File: src/rtl/pipe_ctrl.sv
// pipe_ctrl - pipeline control unit for the five-stage RV64 core.
//
// It sequences the IF/ID/EX/MEM/WB pipeline registers around the EX stage.
// It produces the per-stage stall/flush enables and the PC redirect. It also
// inserts load-use bubbles and holds the pipe during multi-cycle EX ops and
// dcache misses. A saturating watchdog runs during every wait state.
//
// Parameters:
//   TIMEOUT_W           width of the wait-state watchdog counter
// Ports:
//   clk, rst            clock, synchronous active-high reset
//   id_rs*_addr_i/read_i  source registers of the ID instruction
//   ex_rd_addr_i, ex_wreg_i, ex_is_load_i  destination of the EX instruction
//   ex_branch_flag_i, ex_pc_new_i          taken branch/jump and target
//   ex_mc_req_i, ex_mc_done_i              multi-cycle op request / result valid
//   mem_req_i, mem_ack_i                   dcache access / data valid
//   stall_o, flush_o    per-stage hold / bubble enables
//                       (bit 0 PC, 1 IF/ID, 2 ID/EX, 3 EX/MEM, 4 MEM/WB)
//   pc_redirect_o, pc_redirect_addr_o      redirect request and target
//   mc_start_o          start pulse to the multi-cycle unit
//   timeout_o           sticky watchdog error
//
// Optional feature macro: PIPE_CTRL_PERF_EN adds perf_stall_cyc_o and
// perf_redirect_o, which are 32-bit counters of stalled and redirect cycles.
//
// state    | meaning
// ---------+--------------------------------------------------
// RUN      | normal issue; hazards resolved combinationally
// MEM_WAIT | dcache miss outstanding, pipe held up to EX/MEM
// MC_WAIT  | multi-cycle EX op in flight, pipe held up to ID/EX

module pipe_ctrl #(
  parameter int TIMEOUT_W = 8
) (
  input  logic        clk,
  input  logic        rst,
  input  logic [4:0]  id_rs1_addr_i,
  input  logic [4:0]  id_rs2_addr_i,
  input  logic        id_rs1_read_i,
  input  logic        id_rs2_read_i,
  input  logic [4:0]  ex_rd_addr_i,
  input  logic        ex_wreg_i,
  input  logic        ex_is_load_i,
  input  logic        ex_branch_flag_i,
  input  logic [63:0] ex_pc_new_i,
  input  logic        ex_mc_req_i,
  input  logic        ex_mc_done_i,
  input  logic        mem_req_i,
  input  logic        mem_ack_i,
  output logic [4:0]  stall_o,
  output logic [4:0]  flush_o,
  output logic        pc_redirect_o,
  output logic [63:0] pc_redirect_addr_o,
  output logic        mc_start_o,
  output logic        timeout_o
`ifdef PIPE_CTRL_PERF_EN
  ,
  output logic [31:0] perf_stall_cyc_o,
  output logic [31:0] perf_redirect_o
`endif
);

  typedef enum logic [1:0] {RUN, MEM_WAIT, MC_WAIT} state_t;

  state_t               state_q, state_d;
  logic [TIMEOUT_W-1:0] wd_q, wd_d;
  logic                 timeout_q;
  logic                 load_use;
  logic                 issue_rules;
  logic                 unused_pc_lsb;

  assign load_use = ex_is_load_i && ex_wreg_i && (ex_rd_addr_i != 5'd0) &&
                    ((id_rs1_read_i && (id_rs1_addr_i == ex_rd_addr_i)) ||
                     (id_rs2_read_i && (id_rs2_addr_i == ex_rd_addr_i)));

  // Targets are halfword aligned; bit 0 is always cleared.
  assign pc_redirect_addr_o = {ex_pc_new_i[63:1], 1'b0};
  assign unused_pc_lsb      = ex_pc_new_i[0];
  assign timeout_o          = timeout_q;

  always_comb begin
    stall_o       = 5'b00000;
    flush_o       = 5'b00000;
    pc_redirect_o = 1'b0;
    mc_start_o    = 1'b0;
    state_d       = state_q;
    issue_rules   = 1'b0;

    if (rst) begin
      flush_o = 5'b11111;
      state_d = RUN;
    end else begin
      case (state_q)
        RUN: begin
          if (mem_req_i && !mem_ack_i) begin
            stall_o = 5'b01111;
            flush_o = 5'b10000;
            state_d = MEM_WAIT;
          end else begin
            issue_rules = 1'b1;
          end
        end
        MEM_WAIT: begin
          if (!mem_ack_i) begin
            stall_o = 5'b01111;
            flush_o = 5'b10000;
          end else begin
            issue_rules = 1'b1;
          end
        end
        MC_WAIT: begin
          // MEM holds a bubble here, so mem_req_i cannot be a real access.
          if (!ex_mc_done_i) begin
            stall_o = 5'b00111;
            flush_o = 5'b01000;
          end else begin
            state_d = RUN;
          end
        end
        default: state_d = RUN;
      endcase

      // Shared by RUN without a miss and by the MEM_WAIT ack cycle.
      if (issue_rules) begin
        state_d = RUN;
        if (ex_mc_req_i && !ex_mc_done_i) begin
          stall_o    = 5'b00111;
          flush_o    = 5'b01000;
          mc_start_o = 1'b1;
          state_d    = MC_WAIT;
        end else if (ex_branch_flag_i) begin
          // The ID instruction is wrong-path, so load-use does not matter.
          pc_redirect_o = 1'b1;
          flush_o       = 5'b00110;
        end else if (load_use) begin
          stall_o = 5'b00011;
          flush_o = 5'b00100;
        end
      end
    end
  end

  always_comb begin
    if (state_d == RUN) begin
      wd_d = '0;
    end else if (wd_q != '1) begin
      wd_d = wd_q + 1'b1;
    end else begin
      wd_d = wd_q;
    end
  end

  always_ff @(posedge clk) begin
    if (rst) begin
      state_q   <= RUN;
      wd_q      <= '0;
      timeout_q <= 1'b0;
    end else begin
      state_q <= state_d;
      wd_q    <= wd_d;
      if (wd_d == '1) begin
        timeout_q <= 1'b1;
      end
    end
  end

`ifdef PIPE_CTRL_PERF_EN
  logic [31:0] perf_stall_q;
  logic [31:0] perf_redir_q;

  always_ff @(posedge clk) begin
    if (rst) begin
      perf_stall_q <= 32'd0;
      perf_redir_q <= 32'd0;
    end else begin
      if (stall_o != 5'b00000) perf_stall_q <= perf_stall_q + 32'd1;
      if (pc_redirect_o)       perf_redir_q <= perf_redir_q + 32'd1;
    end
  end

  assign perf_stall_cyc_o = perf_stall_q;
  assign perf_redirect_o  = perf_redir_q;
`endif

endmodule

File: config.mk
export PLATFORM = asap7
export DESIGN_NAME = pipe_ctrl
export DESIGN_NICKNAME = d
export VERILOG_FILES = /design/src/rtl/pipe_ctrl.sv
export SDC_FILE = /design/constraint.sdc
export NUM_CORES = 1
export LEC_CHECK = 0
export BUFFER_PORTS_ARGS = -buffer_cell BUFx2_ASAP7_75t_R
export CAP_MARGIN = 20
export CORE_MARGIN = 0.75
export CORE_UTILIZATION = 34
export CORNER = BC
export DETAILED_ROUTE_END_ITERATION = 6
export GPL_TIMING_DRIVEN = 0
export PLACE_DENSITY = 0.82
export SKIP_LAST_GASP = 1
export SYNTH_ARGS = -nofsm -noshare
export SYNTH_HDL_FRONTEND = slang
export SYNTH_SLANG_ARGS = --single-unit
File: constraint.sdc
# times in ps, capacitances in fF
create_clock -name clk -period 263 [get_ports clk]
set_clock_uncertainty 20 [all_clocks]
set_input_delay 13.15 -clock clk [delete_from_list [all_inputs] [get_ports clk]]
set_output_delay 13.15 -clock clk [all_outputs]
set_load 2 [all_outputs]
==> results of run 1 <==
[per-layer routing]
layer / vias to the layer above / wire length, um
M6: 0 / 0
M3: 191 / 151
M1: 679 / -
M2: 718 / 125
M4: 94 / 79
M7: - / 0
M5: 0 / 64
[final timing paths]
kind,startpoint,cells after the start,to,slack (ps)
worst min-delay path,rst,4,timeout_o,7
worst min register to register,timeout_o,2,timeout_o,25
worst max register to register,wd_q[0],5,wd_q[6],65
worst max-delay path,state_q[1],8,stall_o[1],13
[power breakdown]
| part | internal, mW | switching [mW] | total (mW) | leakage, nW |
|---|---|---|---|---|
| combinational | 0.0640 | 0.0404 | 0.104 | 14.3 |
| clock | 0.0202 | 0.0212 | 0.0414 | 0.174 |
| sequential | 0.0651 | 0.00221 | 0.0673 | 1.85 |
| total | 0.149 | 0.0638 | 0.213 | 16.4 |
[Yosys cell counts]
master / n
AND3x1: 6
OR2x2: 2
AO221x2: 1
BUFx2: 68
AOI21x1: 1
XNOR2x2: 11
AO21x1: 10
AND3x2: 1
NAND2x1: 3
BUFx3: 1
OA21x2: 3
TIELOx1: 1
OR5x1: 1
DFFHQNx1: 11
OAI21x1: 4
OR2x6: 1
AO32x1: 3
OR4x1: 2
AND4x1: 4
INVx1: 10
XOR2x2: 2
NOR2x1: 2
OR3x1: 2
AND2x2: 6
OR3x2: 2
[flip-flops by register name (all words and copies together), names as in the netlist]
name and cells:
wd_q 8, timeout_o 1, state_q 2
[cells in the final DEF, fill, tap and decap left out]
cell type	n
AO21x1	10
OR4x1	2
AND2x2	6
BUFx2	181
OR3x2	2
AND3x1	6
AOI21x1	1
AND4x1	4
XOR2x2	2
OR2x2	2
AO221x2	1
AND3x2	1
OR5x1	1
AO32x1	3
NOR2x1	2
OR2x6	1
NAND2x1	3
OAI21x1	4
XNOR2x2	11
TIELOx1	2
OA21x2	3
DFFHQNx2	1
BUFx3	3
OR3x1	2
INVx1	10
DFFHQNx1	10
[cells by family after synthesis]
| family | Yosys count | share of synthesized area |
|---|---|---|
| compound gates | 22 | 0.141 |
| buf+inv | 79 | 0.340 |
| simple gates | 32 | 0.189 |
| flops | 11 | 0.199 |
| other cells | 1 | 0.00271 |
| xor+xnor | 13 | 0.129 |
[what timing repair did]
| action | 4_1_cts | 5_1_grt |
|---|---|---|
| hold endpoints to repair | 3 | 0 |
| hold buffers | 9 | 0 |
| endpoints found under the setup margin | 0 | 1 |
| gates resized for setup | 0 | 1 |
| setup buffers | 0 | 2 |
[final cells by class]
type	count	area, um^2
tap	50	1.46
sequential	11	3.22
buffer	69	5.04
clock buffer	4	0.292
fill	299	20.2
multi-input combinational	67	7.41
timing repair buffer	111	8.12
tie	2	0.0875
inverter	10	0.437
[critical path: stages, from the launching register on]
cell and delay, ps:
DFFHQNx2 49, INVx1 8, AO21x1 16, AO32x1 27, AO21x1 19, BUFx3 20, AO21x1 19, BUFx2 14
BUFx2 14
==> metrics.csv, run 1 <==
stage;metric;value;unit
placement;global placement routability congestion;0.496;
sta;RSZ-0062 raised after global routing;no;
grt;largest net degree at the start of global routing;11;
routing;Detail Route Antenna Nets;0;
placement;port bufs;100;
sta;Final setup viols;0;
power;Power Dens Cells;8170;nW/um^2
setup_path;CP endpoint kind;primary output;
routing;mean routed wirelength per cell;1.30;um
sta;crit path time final;250;ps
sta;Worst Tran Pin Value;41.8;ps
power;maximum VDD drop;0.00184;V
floorplan;Cell Rows;25;
cts;Clock transition at path regs;15;ps
floorplan;Core Region;46.3;um^2
cts;H-tree depth;1;
cells_and_area;Final Net Count;365;
power;Pwr Total;0.213;mW
placement;Cells after DPL;309;
routing;Via density;5.19;
grt;number of global-route vias before repair;1869;
routing;initial drt markers;21;
synth;Mapped Cells;158;
cts;Max clock buf depth;2;
cells_and_area;Final Cell Area;26.1;um^2
synth;Synth top area share;0.307;
synth;FF+latch count, synth;11;
cells_and_area;synth-to-layout area growth;61.5;%
placement;area post-placement;24.9;um^2
cells_and_area;Antenna Cells;0;
sta;Max Freq;4000;MHz
cts;CTS Sinks;11;
sta;Slew Limit Headroom;0.870;
cts;CTS tree;built;
synth;top cells by area, synth;BUFx2 (31%), DFFHQNx1 (20%), XNOR2x2 (11%);
placement;Post-Place Worst Slack;40.6;ps
synth;post-synthesis cell type count;25;
placement;Post-DP HPWL;376;um
setup_path;worst path required time;230;ps
min_path;Hold Crit Class;input pin to flop;
job;max-cap viol count;0;
cts;root buffer cell;BUFx2;
setup_path;crit path kind;flop to primary output;
cts;worst skew pair latency;30;ps
cells_and_area;Core Util, Final;0.563;
floorplan;Starting Density;0.349;
floorplan;Die Area;70.4;um^2
grt;grt M2 use;0.125;
grt;GR M4 Demand/Resource;0.0541;
cells_and_area;final std cells w/o fill;324;
routing;drt pass-1 iters;2;
setup_path;crit path max fanout;10;
routing;Remaining DRCs;0;
sta;Hold Vio Cnt, Final;0;
floorplan;die height;8.39;um
setup_path;Arrival @ worst endpoint;217;ps
grt;first-pass GRT wire length;651;um
grt;GR peak layer;M2;
grt;Tot GR Track Use;0.0709;
floorplan;I/O pin total;167;
synth;Ys Warns;1;
status;status;complete, no violations;
power;leak pwr;16.4;nW
synth;post-synthesis cell area;16.1;um^2
cts;total CTS buffers;3;
synth;Yosys top cell by area;BUFx2;
sta;Hold WS;6.99;ps
synth;sequential fraction of the synthesis area;0.199;
routing;total number of vias;1682;
sta;setup ws final;13.0;ps
grt;GRT M3 Usage;0.120;
sta;Final Max Slew Viols;0;
routing;WL final;421;um
floorplan;Die Wd;8.39;um
cells_and_area;fraction of layout cells with a size suffix above 1;0.781;
sta;post-route clock period utilization;0.951;
sta;setup TNS;0;ps
setup_path;crit start category;flop;
grt;GR Overflow Total;0;
synth;syn_area_per_cell;0.102;um^2
No activity file was read; power rests on OpenSTA's default activity.
==> run 2, diff against run 1 <==
--- a/config.mk
+++ b/config.mk
@@ -12,8 +12,10 @@
 export CORNER = BC
 export DETAILED_ROUTE_END_ITERATION = 6
 export GPL_TIMING_DRIVEN = 0
-export PLACE_DENSITY = 0.82
+export PLACE_DENSITY = 0.86
 export SKIP_LAST_GASP = 1
+export SLEW_MARGIN = 40
 export SYNTH_ARGS = -nofsm -noshare
 export SYNTH_HDL_FRONTEND = slang
 export SYNTH_SLANG_ARGS = --single-unit
+export TNS_END_PERCENT = 1
==> run 2 against run 1 <==
  * Design area fell by 0.67%
  * Via count rose by 0.54%
  * Combinational power about the same
  * Sequential share of layout area rose by 0.083 points
  * First-iteration DRC count shrank 100%
  * Fmax fell by 1.4%
  * Cell count down 0.62%
  * Count of clock-buffer cells in the layout unchanged
  * Routed wire length up 1.9%
  * Utilization shrank 0.38 points
==> metrics.csv, run 2 (same netlist as run 1, synthesis figures left out) <==
stage;metric;value;unit
placement;Post-DP HPWL;389;um
cells_and_area;fraction of layout cells with a size suffix above 1;0.779;
job;max-cap viol count;0;
cells_and_area;most common cell after layout, fill and taps aside;BUFx2;
grt;Tot GR Track Use;0.0715;
floorplan;Starting Density;0.349;
power;Power Internal;0.149;mW
cts;H-tree depth;1;
cts;worst skew pair latency;29;ps
sta;Hold Vio Cnt, Final;0;
grt;first-pass GRT wire length;654;um
grt;largest net degree at the start of global routing;11;
power;sequential share of power;0.317;
sta;crit path time final;253;ps
sta;post-route clock period utilization;0.964;
cts;number of setup buffers added after CTS;0;
power;Clock Power Share;0.195;
setup_path;worst path required time;230;ps
cells_and_area;synth-to-layout area growth;60.4;%
min_path;Hold Crit Class;input pin to flop;
sta;Max Freq;3950;MHz
routing;WL final;429;um
sta;setup TNS;0;ps
setup_path;reg2reg path depth;5;
routing;mean routed wirelength per cell;1.33;um
cells_and_area;final std cells w/o fill;322;
power;sw frac;0.301;
sta;Final setup viols;0;
setup_path;critical path's largest stage delay;52;ps
grt;GR Overflow Total;0;
setup_path;Slowest-stage cell, CP;DFFHQNx2;
setup_path;crit start category;flop;
power;leak pwr;16.1;nW
cts;total CTS buffers;3;
cells_and_area;Final Net Count;363;
power;Power Dens Cells;8200;nW/um^2
floorplan;I/O pin total;167;
sta;Hold WS;7.59;ps
cells_and_area;Final Cell Area;25.9;um^2
setup_path;Crit path max-delay family;compound AO/OA/AOI/OAI gates;
placement;Post-Place Worst Slack;40.2;ps
power;Logic pwr share;0.487;
setup_path;worst-path cell chain;INVx1, AO21x1, AO32x1, AO21x1, BUFx3, AO21x1, BUFx2, BUFx2;
routing;initial drt markers;0;
status;status;complete, no violations;
cts;root buffer cell;BUFx2;
grt;number of global-route vias before repair;1843;
cts;Clock transition at path regs;15;ps
sta;Worst Tran Pin Value;41.5;ps
setup_path;reg2reg start;wd_q[0];
floorplan;Cell Rows;25;
setup_path;crit path kind;flop to primary output;
power;maximum VDD drop;0.00182;V
setup_path;Worst path most repeated cell;AO21x1;
placement;global placement routability congestion;0.524;
sta;RSZ-0062 raised after global routing;no;
setup_path;start point of the critical path;state_q[1];
setup_path;CP Buf/Inv Count;4;
setup_path;R2R Setup Slk;64;ps
routing;Detail Route Antenna Nets;0;
sta;Slew Limit Headroom;0.870;
setup_path;CP Capture Point;stall_o[1];
floorplan;Die Area;70.4;um^2
placement;area post-placement;24.9;um^2
setup_path;R2R Path End;wd_q[6];
cells_and_area;Core Util, Final;0.559;
setup_path;CP endpoint kind;primary output;
routing;total number of vias;1691;
floorplan;die height;8.39;um
routing;drt pass-1 iters;1;
power;Psw;0.0638;mW
setup_path;Arrival @ worst endpoint;220;ps
power;Pwr Total;0.212;mW
cells_and_area;Antenna Cells;0;
cells_and_area;commonest cells after routing, fill and taps aside;BUFx2 (181), XNOR2x2 (11), INVx1 (10), AO21x1 (10), DFFHQNx1 (10);
cts;CTS tree;built;
cells_and_area;Reg with most FFs;wd_q;
routing;Remaining DRCs;0;
placement;Cells after DPL;309;
placement;port bufs;100;
routing;Via density;5.25;
floorplan;Core Region;46.3;um^2
floorplan;Die Wd;8.39;um
setup_path;crit path max fanout;10;
cells_and_area;max FFs per register;8;
setup_path;Crit path depth;8;
cts;CTS Sinks;11;
sta;setup ws final;9.57;ps
cts;Max clock buf depth;2;
sta;Final Max Slew Viols;0;
==> run 2: worst min path at each step <==
stage                     startpoint         end  slack, ps  cells past startpoint
after CTS                        rst   timeout_o          7                      4
after floorplan            mem_ack_i  state_q[0]        0.7                      2
after global placement     mem_ack_i  state_q[0]         17                      3
after detailed placement   mem_ack_i  state_q[0]         17                      3
after global routing             rst   timeout_o          9                      4
final                            rst   timeout_o          8                      4
==> run 2: metal layers <==
metal / global-route usage / wire length (um)
M7: 0 / 0
M6: 0 / 0
M5: 0.0581 / 67
M4: 0.0607 / 80
M3: 0.127 / 161
M2: 0.113 / 119
==> run 2: worst min-delay path: cells and delay by family <==
| kind | cells | cell delay, ps |
|---|---|---|
| AOI/OAI and AO/OA | 1 | 16 |
| buffers and inverters | 3 | 39 |
==> run 2: power by group through the flow <==
stage               Combinational [mW]  Sequential [mW]  Clock (mW)
floorplan                       0.0615           0.0692           0
global placement                 0.100           0.0694           0
detailed placement               0.101           0.0695           0
CTS                              0.104           0.0673      0.0420
global route                     0.108           0.0674      0.0447
finish                           0.104           0.0674      0.0414
==> run 2: area by class of cell <==
type	count	area (um^2)
flip-flops and latches	11	3.22
fillers	289	20.4
plain buffers	69	5.04
inverters	10	0.437
repair buffers	109	7.95
multi-input cells	67	7.41
well taps	50	1.46
tie cells	2	0.0875
clock buffers	4	0.292
==> run 2: timing repair <==
item                                   in CTS  in global routing
setup endpoints to repair                   0                  1
hold buffers                                9                  0
endpoints found under the hold margin       3                  0
gates resized for setup                     0                  1
==> run 3, diff against run 2 <==
--- a/config.mk
+++ b/config.mk
@@ -6,13 +6,14 @@
 export NUM_CORES = 1
 export LEC_CHECK = 0
 export BUFFER_PORTS_ARGS = -buffer_cell BUFx2_ASAP7_75t_R
-export CAP_MARGIN = 20
+export CAP_MARGIN = 5
 export CORE_MARGIN = 0.75
 export CORE_UTILIZATION = 34
 export CORNER = BC
 export DETAILED_ROUTE_END_ITERATION = 6
 export GPL_TIMING_DRIVEN = 0
 export PLACE_DENSITY = 0.86
+export SETUP_SLACK_MARGIN = 20.0
 export SKIP_LAST_GASP = 1
 export SLEW_MARGIN = 40
 export SYNTH_ARGS = -nofsm -noshare
==> run 3 against run 2 <==
  * Worst hold slack got worse by 0.84 ps
  * Count of clock-buffer cells in the layout unchanged
  * Design area increased by 0.96%
  * Utilization increased by 0.54 points
  * Die area unchanged
  * Global-route usage about the same
  * Worst setup slack improved by 23 ps
  * Non-clock buffer count increased by 2
  * Sequential power decreased by 0.7%
  * Critical path depth unchanged
==> metrics.csv, run 3 (same netlist as run 1, synthesis figures left out) <==
stage;metric;value;unit
floorplan;Cell Rows;25;
placement;global placement routability congestion;0.524;
sta;Final setup viols;0;
sta;Final Max Slew Viols;0;
cells_and_area;fraction of layout cells with a size suffix above 1;0.781;
cells_and_area;max FFs per register;8;
sta;Hold Vio Cnt, Final;0;
cts;CTS Sinks;11;
placement;area post-placement;24.9;um^2
cts;H-tree depth;1;
floorplan;die height;8.39;um
cells_and_area;Antenna Cells;0;
setup_path;Arrival @ worst endpoint;197;ps
min_path;Hold Crit Class;input pin to flop;
routing;M4 WL;79;um
floorplan;Starting Density;0.349;
cts;worst skew pair latency;29;ps
cts;CTS tree;built;
grt;first-pass GRT wire length;656;um
floorplan;Die Area;70.4;um^2
grt;GR peak layer;M3;
grt;number of global-route vias before repair;1849;
grt;largest net degree at the start of global routing;11;
cells_and_area;Final Cell Area;26.1;um^2
setup_path;crit path max fanout;2;
grt;grt M2 use;0.113;
cells_and_area;Final Net Count;365;
routing;M2 wire length;117;um
grt;GR Overflow Total;0;
routing;initial drt markers;6;
routing;Remaining DRCs;0;
grt;GRT M3 Usage;0.127;
setup_path;worst path required time;230;ps
routing;Via density;5.07;
routing;drt pass-1 iters;2;
cells_and_area;final std cells w/o fill;324;
cts;total CTS buffers;3;
cts;Clock transition at path regs;15;ps
status;status;complete, no violations;
cts;Max clock buf depth;2;
placement;port bufs;100;
job;max-cap viol count;0;
placement;Post-DP HPWL;389;um
power;Pwr Total;0.214;mW
sta;RSZ-0062 raised after global routing;no;
power;leak pwr;16.4;nW
floorplan;Die Wd;8.39;um
cts;root buffer cell;BUFx2;
sta;Hold WS;6.75;ps
floorplan;Core Region;46.3;um^2
routing;routed wl M3;160;um
sta;post-route clock period utilization;0.875;
sta;crit path time final;230;ps
setup_path;crit start category;flop;
routing;WL final;425;um
power;Power Dens Cells;8200;nW/um^2
sta;setup TNS;0;ps
power;Power Internal;0.151;mW
placement;Cells after DPL;309;
routing;Detail Route Antenna Nets;0;
power;Psw;0.0638;mW
setup_path;crit path kind;flop to primary output;
setup_path;CP endpoint kind;primary output;
sta;Worst Tran Pin Value;40.9;ps
grt;Tot GR Track Use;0.0716;
cells_and_area;synth-to-layout area growth;62.0;%
power;Logic pwr share;0.496;
power;maximum VDD drop;0.00183;V
floorplan;I/O pin total;167;
power;Clock Power Share;0.192;
routing;mean routed wirelength per cell;1.31;um
cells_and_area;most common cell after layout, fill and taps aside;BUFx2;
sta;Slew Limit Headroom;0.872;
sta;Max Freq;4350;MHz
routing;total number of vias;1644;
cells_and_area;commonest cells after routing, fill and taps aside;BUFx2 (180), XNOR2x2 (11), INVx1 (10), AO21x1 (10), DFFHQNx1 (10);
power;sw frac;0.297;
power;sequential share of power;0.312;
cells_and_area;Reg with most FFs;wd_q;
grt;GR M4 Demand/Resource;0.0607;
## run 3: path summary, 6_finish.rpt
check,cells after the start,to,slack (ps),from
setup reg to reg,5,wd_q[6],65,wd_q[0]
hold reg to reg,2,timeout_o,24,timeout_o
setup / recovery,8,stall_o[1],33,state_q[1]
hold / removal,4,timeout_o,7,rst
## run 3: layout make-up
class | instances | area [um^2]
well taps | 50 | 1.46
clock buffers | 4 | 0.292
flip-flops and latches | 11 | 3.22
plain buffers | 69 | 5.10
inverters | 10 | 0.437
tie cells | 2 | 0.0875
fillers | 291 | 20.1
multi-input cells | 67 | 7.41
repair buffers | 111 | 8.14
## run 3: power by group through the flow
stage          clock (mW)  sequential [mW]  combinational [mW]
2_1_floorplan           0           0.0692              0.0615
3_3_place_gp            0           0.0694               0.100
3_5_place_dp            0           0.0695               0.101
4_1_cts            0.0420           0.0670               0.105
5_1_grt            0.0447           0.0670               0.111
6_report           0.0411           0.0669               0.106
## run 3: stage by stage
step                setup slack [ps]   util
floorplan                       53.9      -
global placement                41.4  0.539
detailed placement              40.2  0.539
CTS                             21.2  0.560
global route                    24.6  0.565
finish                          32.9  0.565
## run 3: what timing repair did
action,CTS,global route
resized for setup,1,1
setup buffers,1,2
cloned,0,0
hold endpoints to repair,3,0
pin swaps,0,2
setup endpoints to repair,2,1
hold buffers,8,0
## run 3: routing by layer
metal | up-vias | part of all wire
M1 | 679 | -
M2 | 687 | 0.28
M3 | 186 | 0.38
M4 | 92 | 0.19
M5 | 0 | 0.16
M6 | 0 | 0
M7 | - | 0
## run 3: critical path: stages, from the launching register on
cell and delay (ps):
DFFHQNx2 42, INVx1 7, AO21x1 15, AO32x1 24, AO21x1 20, BUFx6f 14
AO21x1 16, BUFx2 14, BUFx2 14
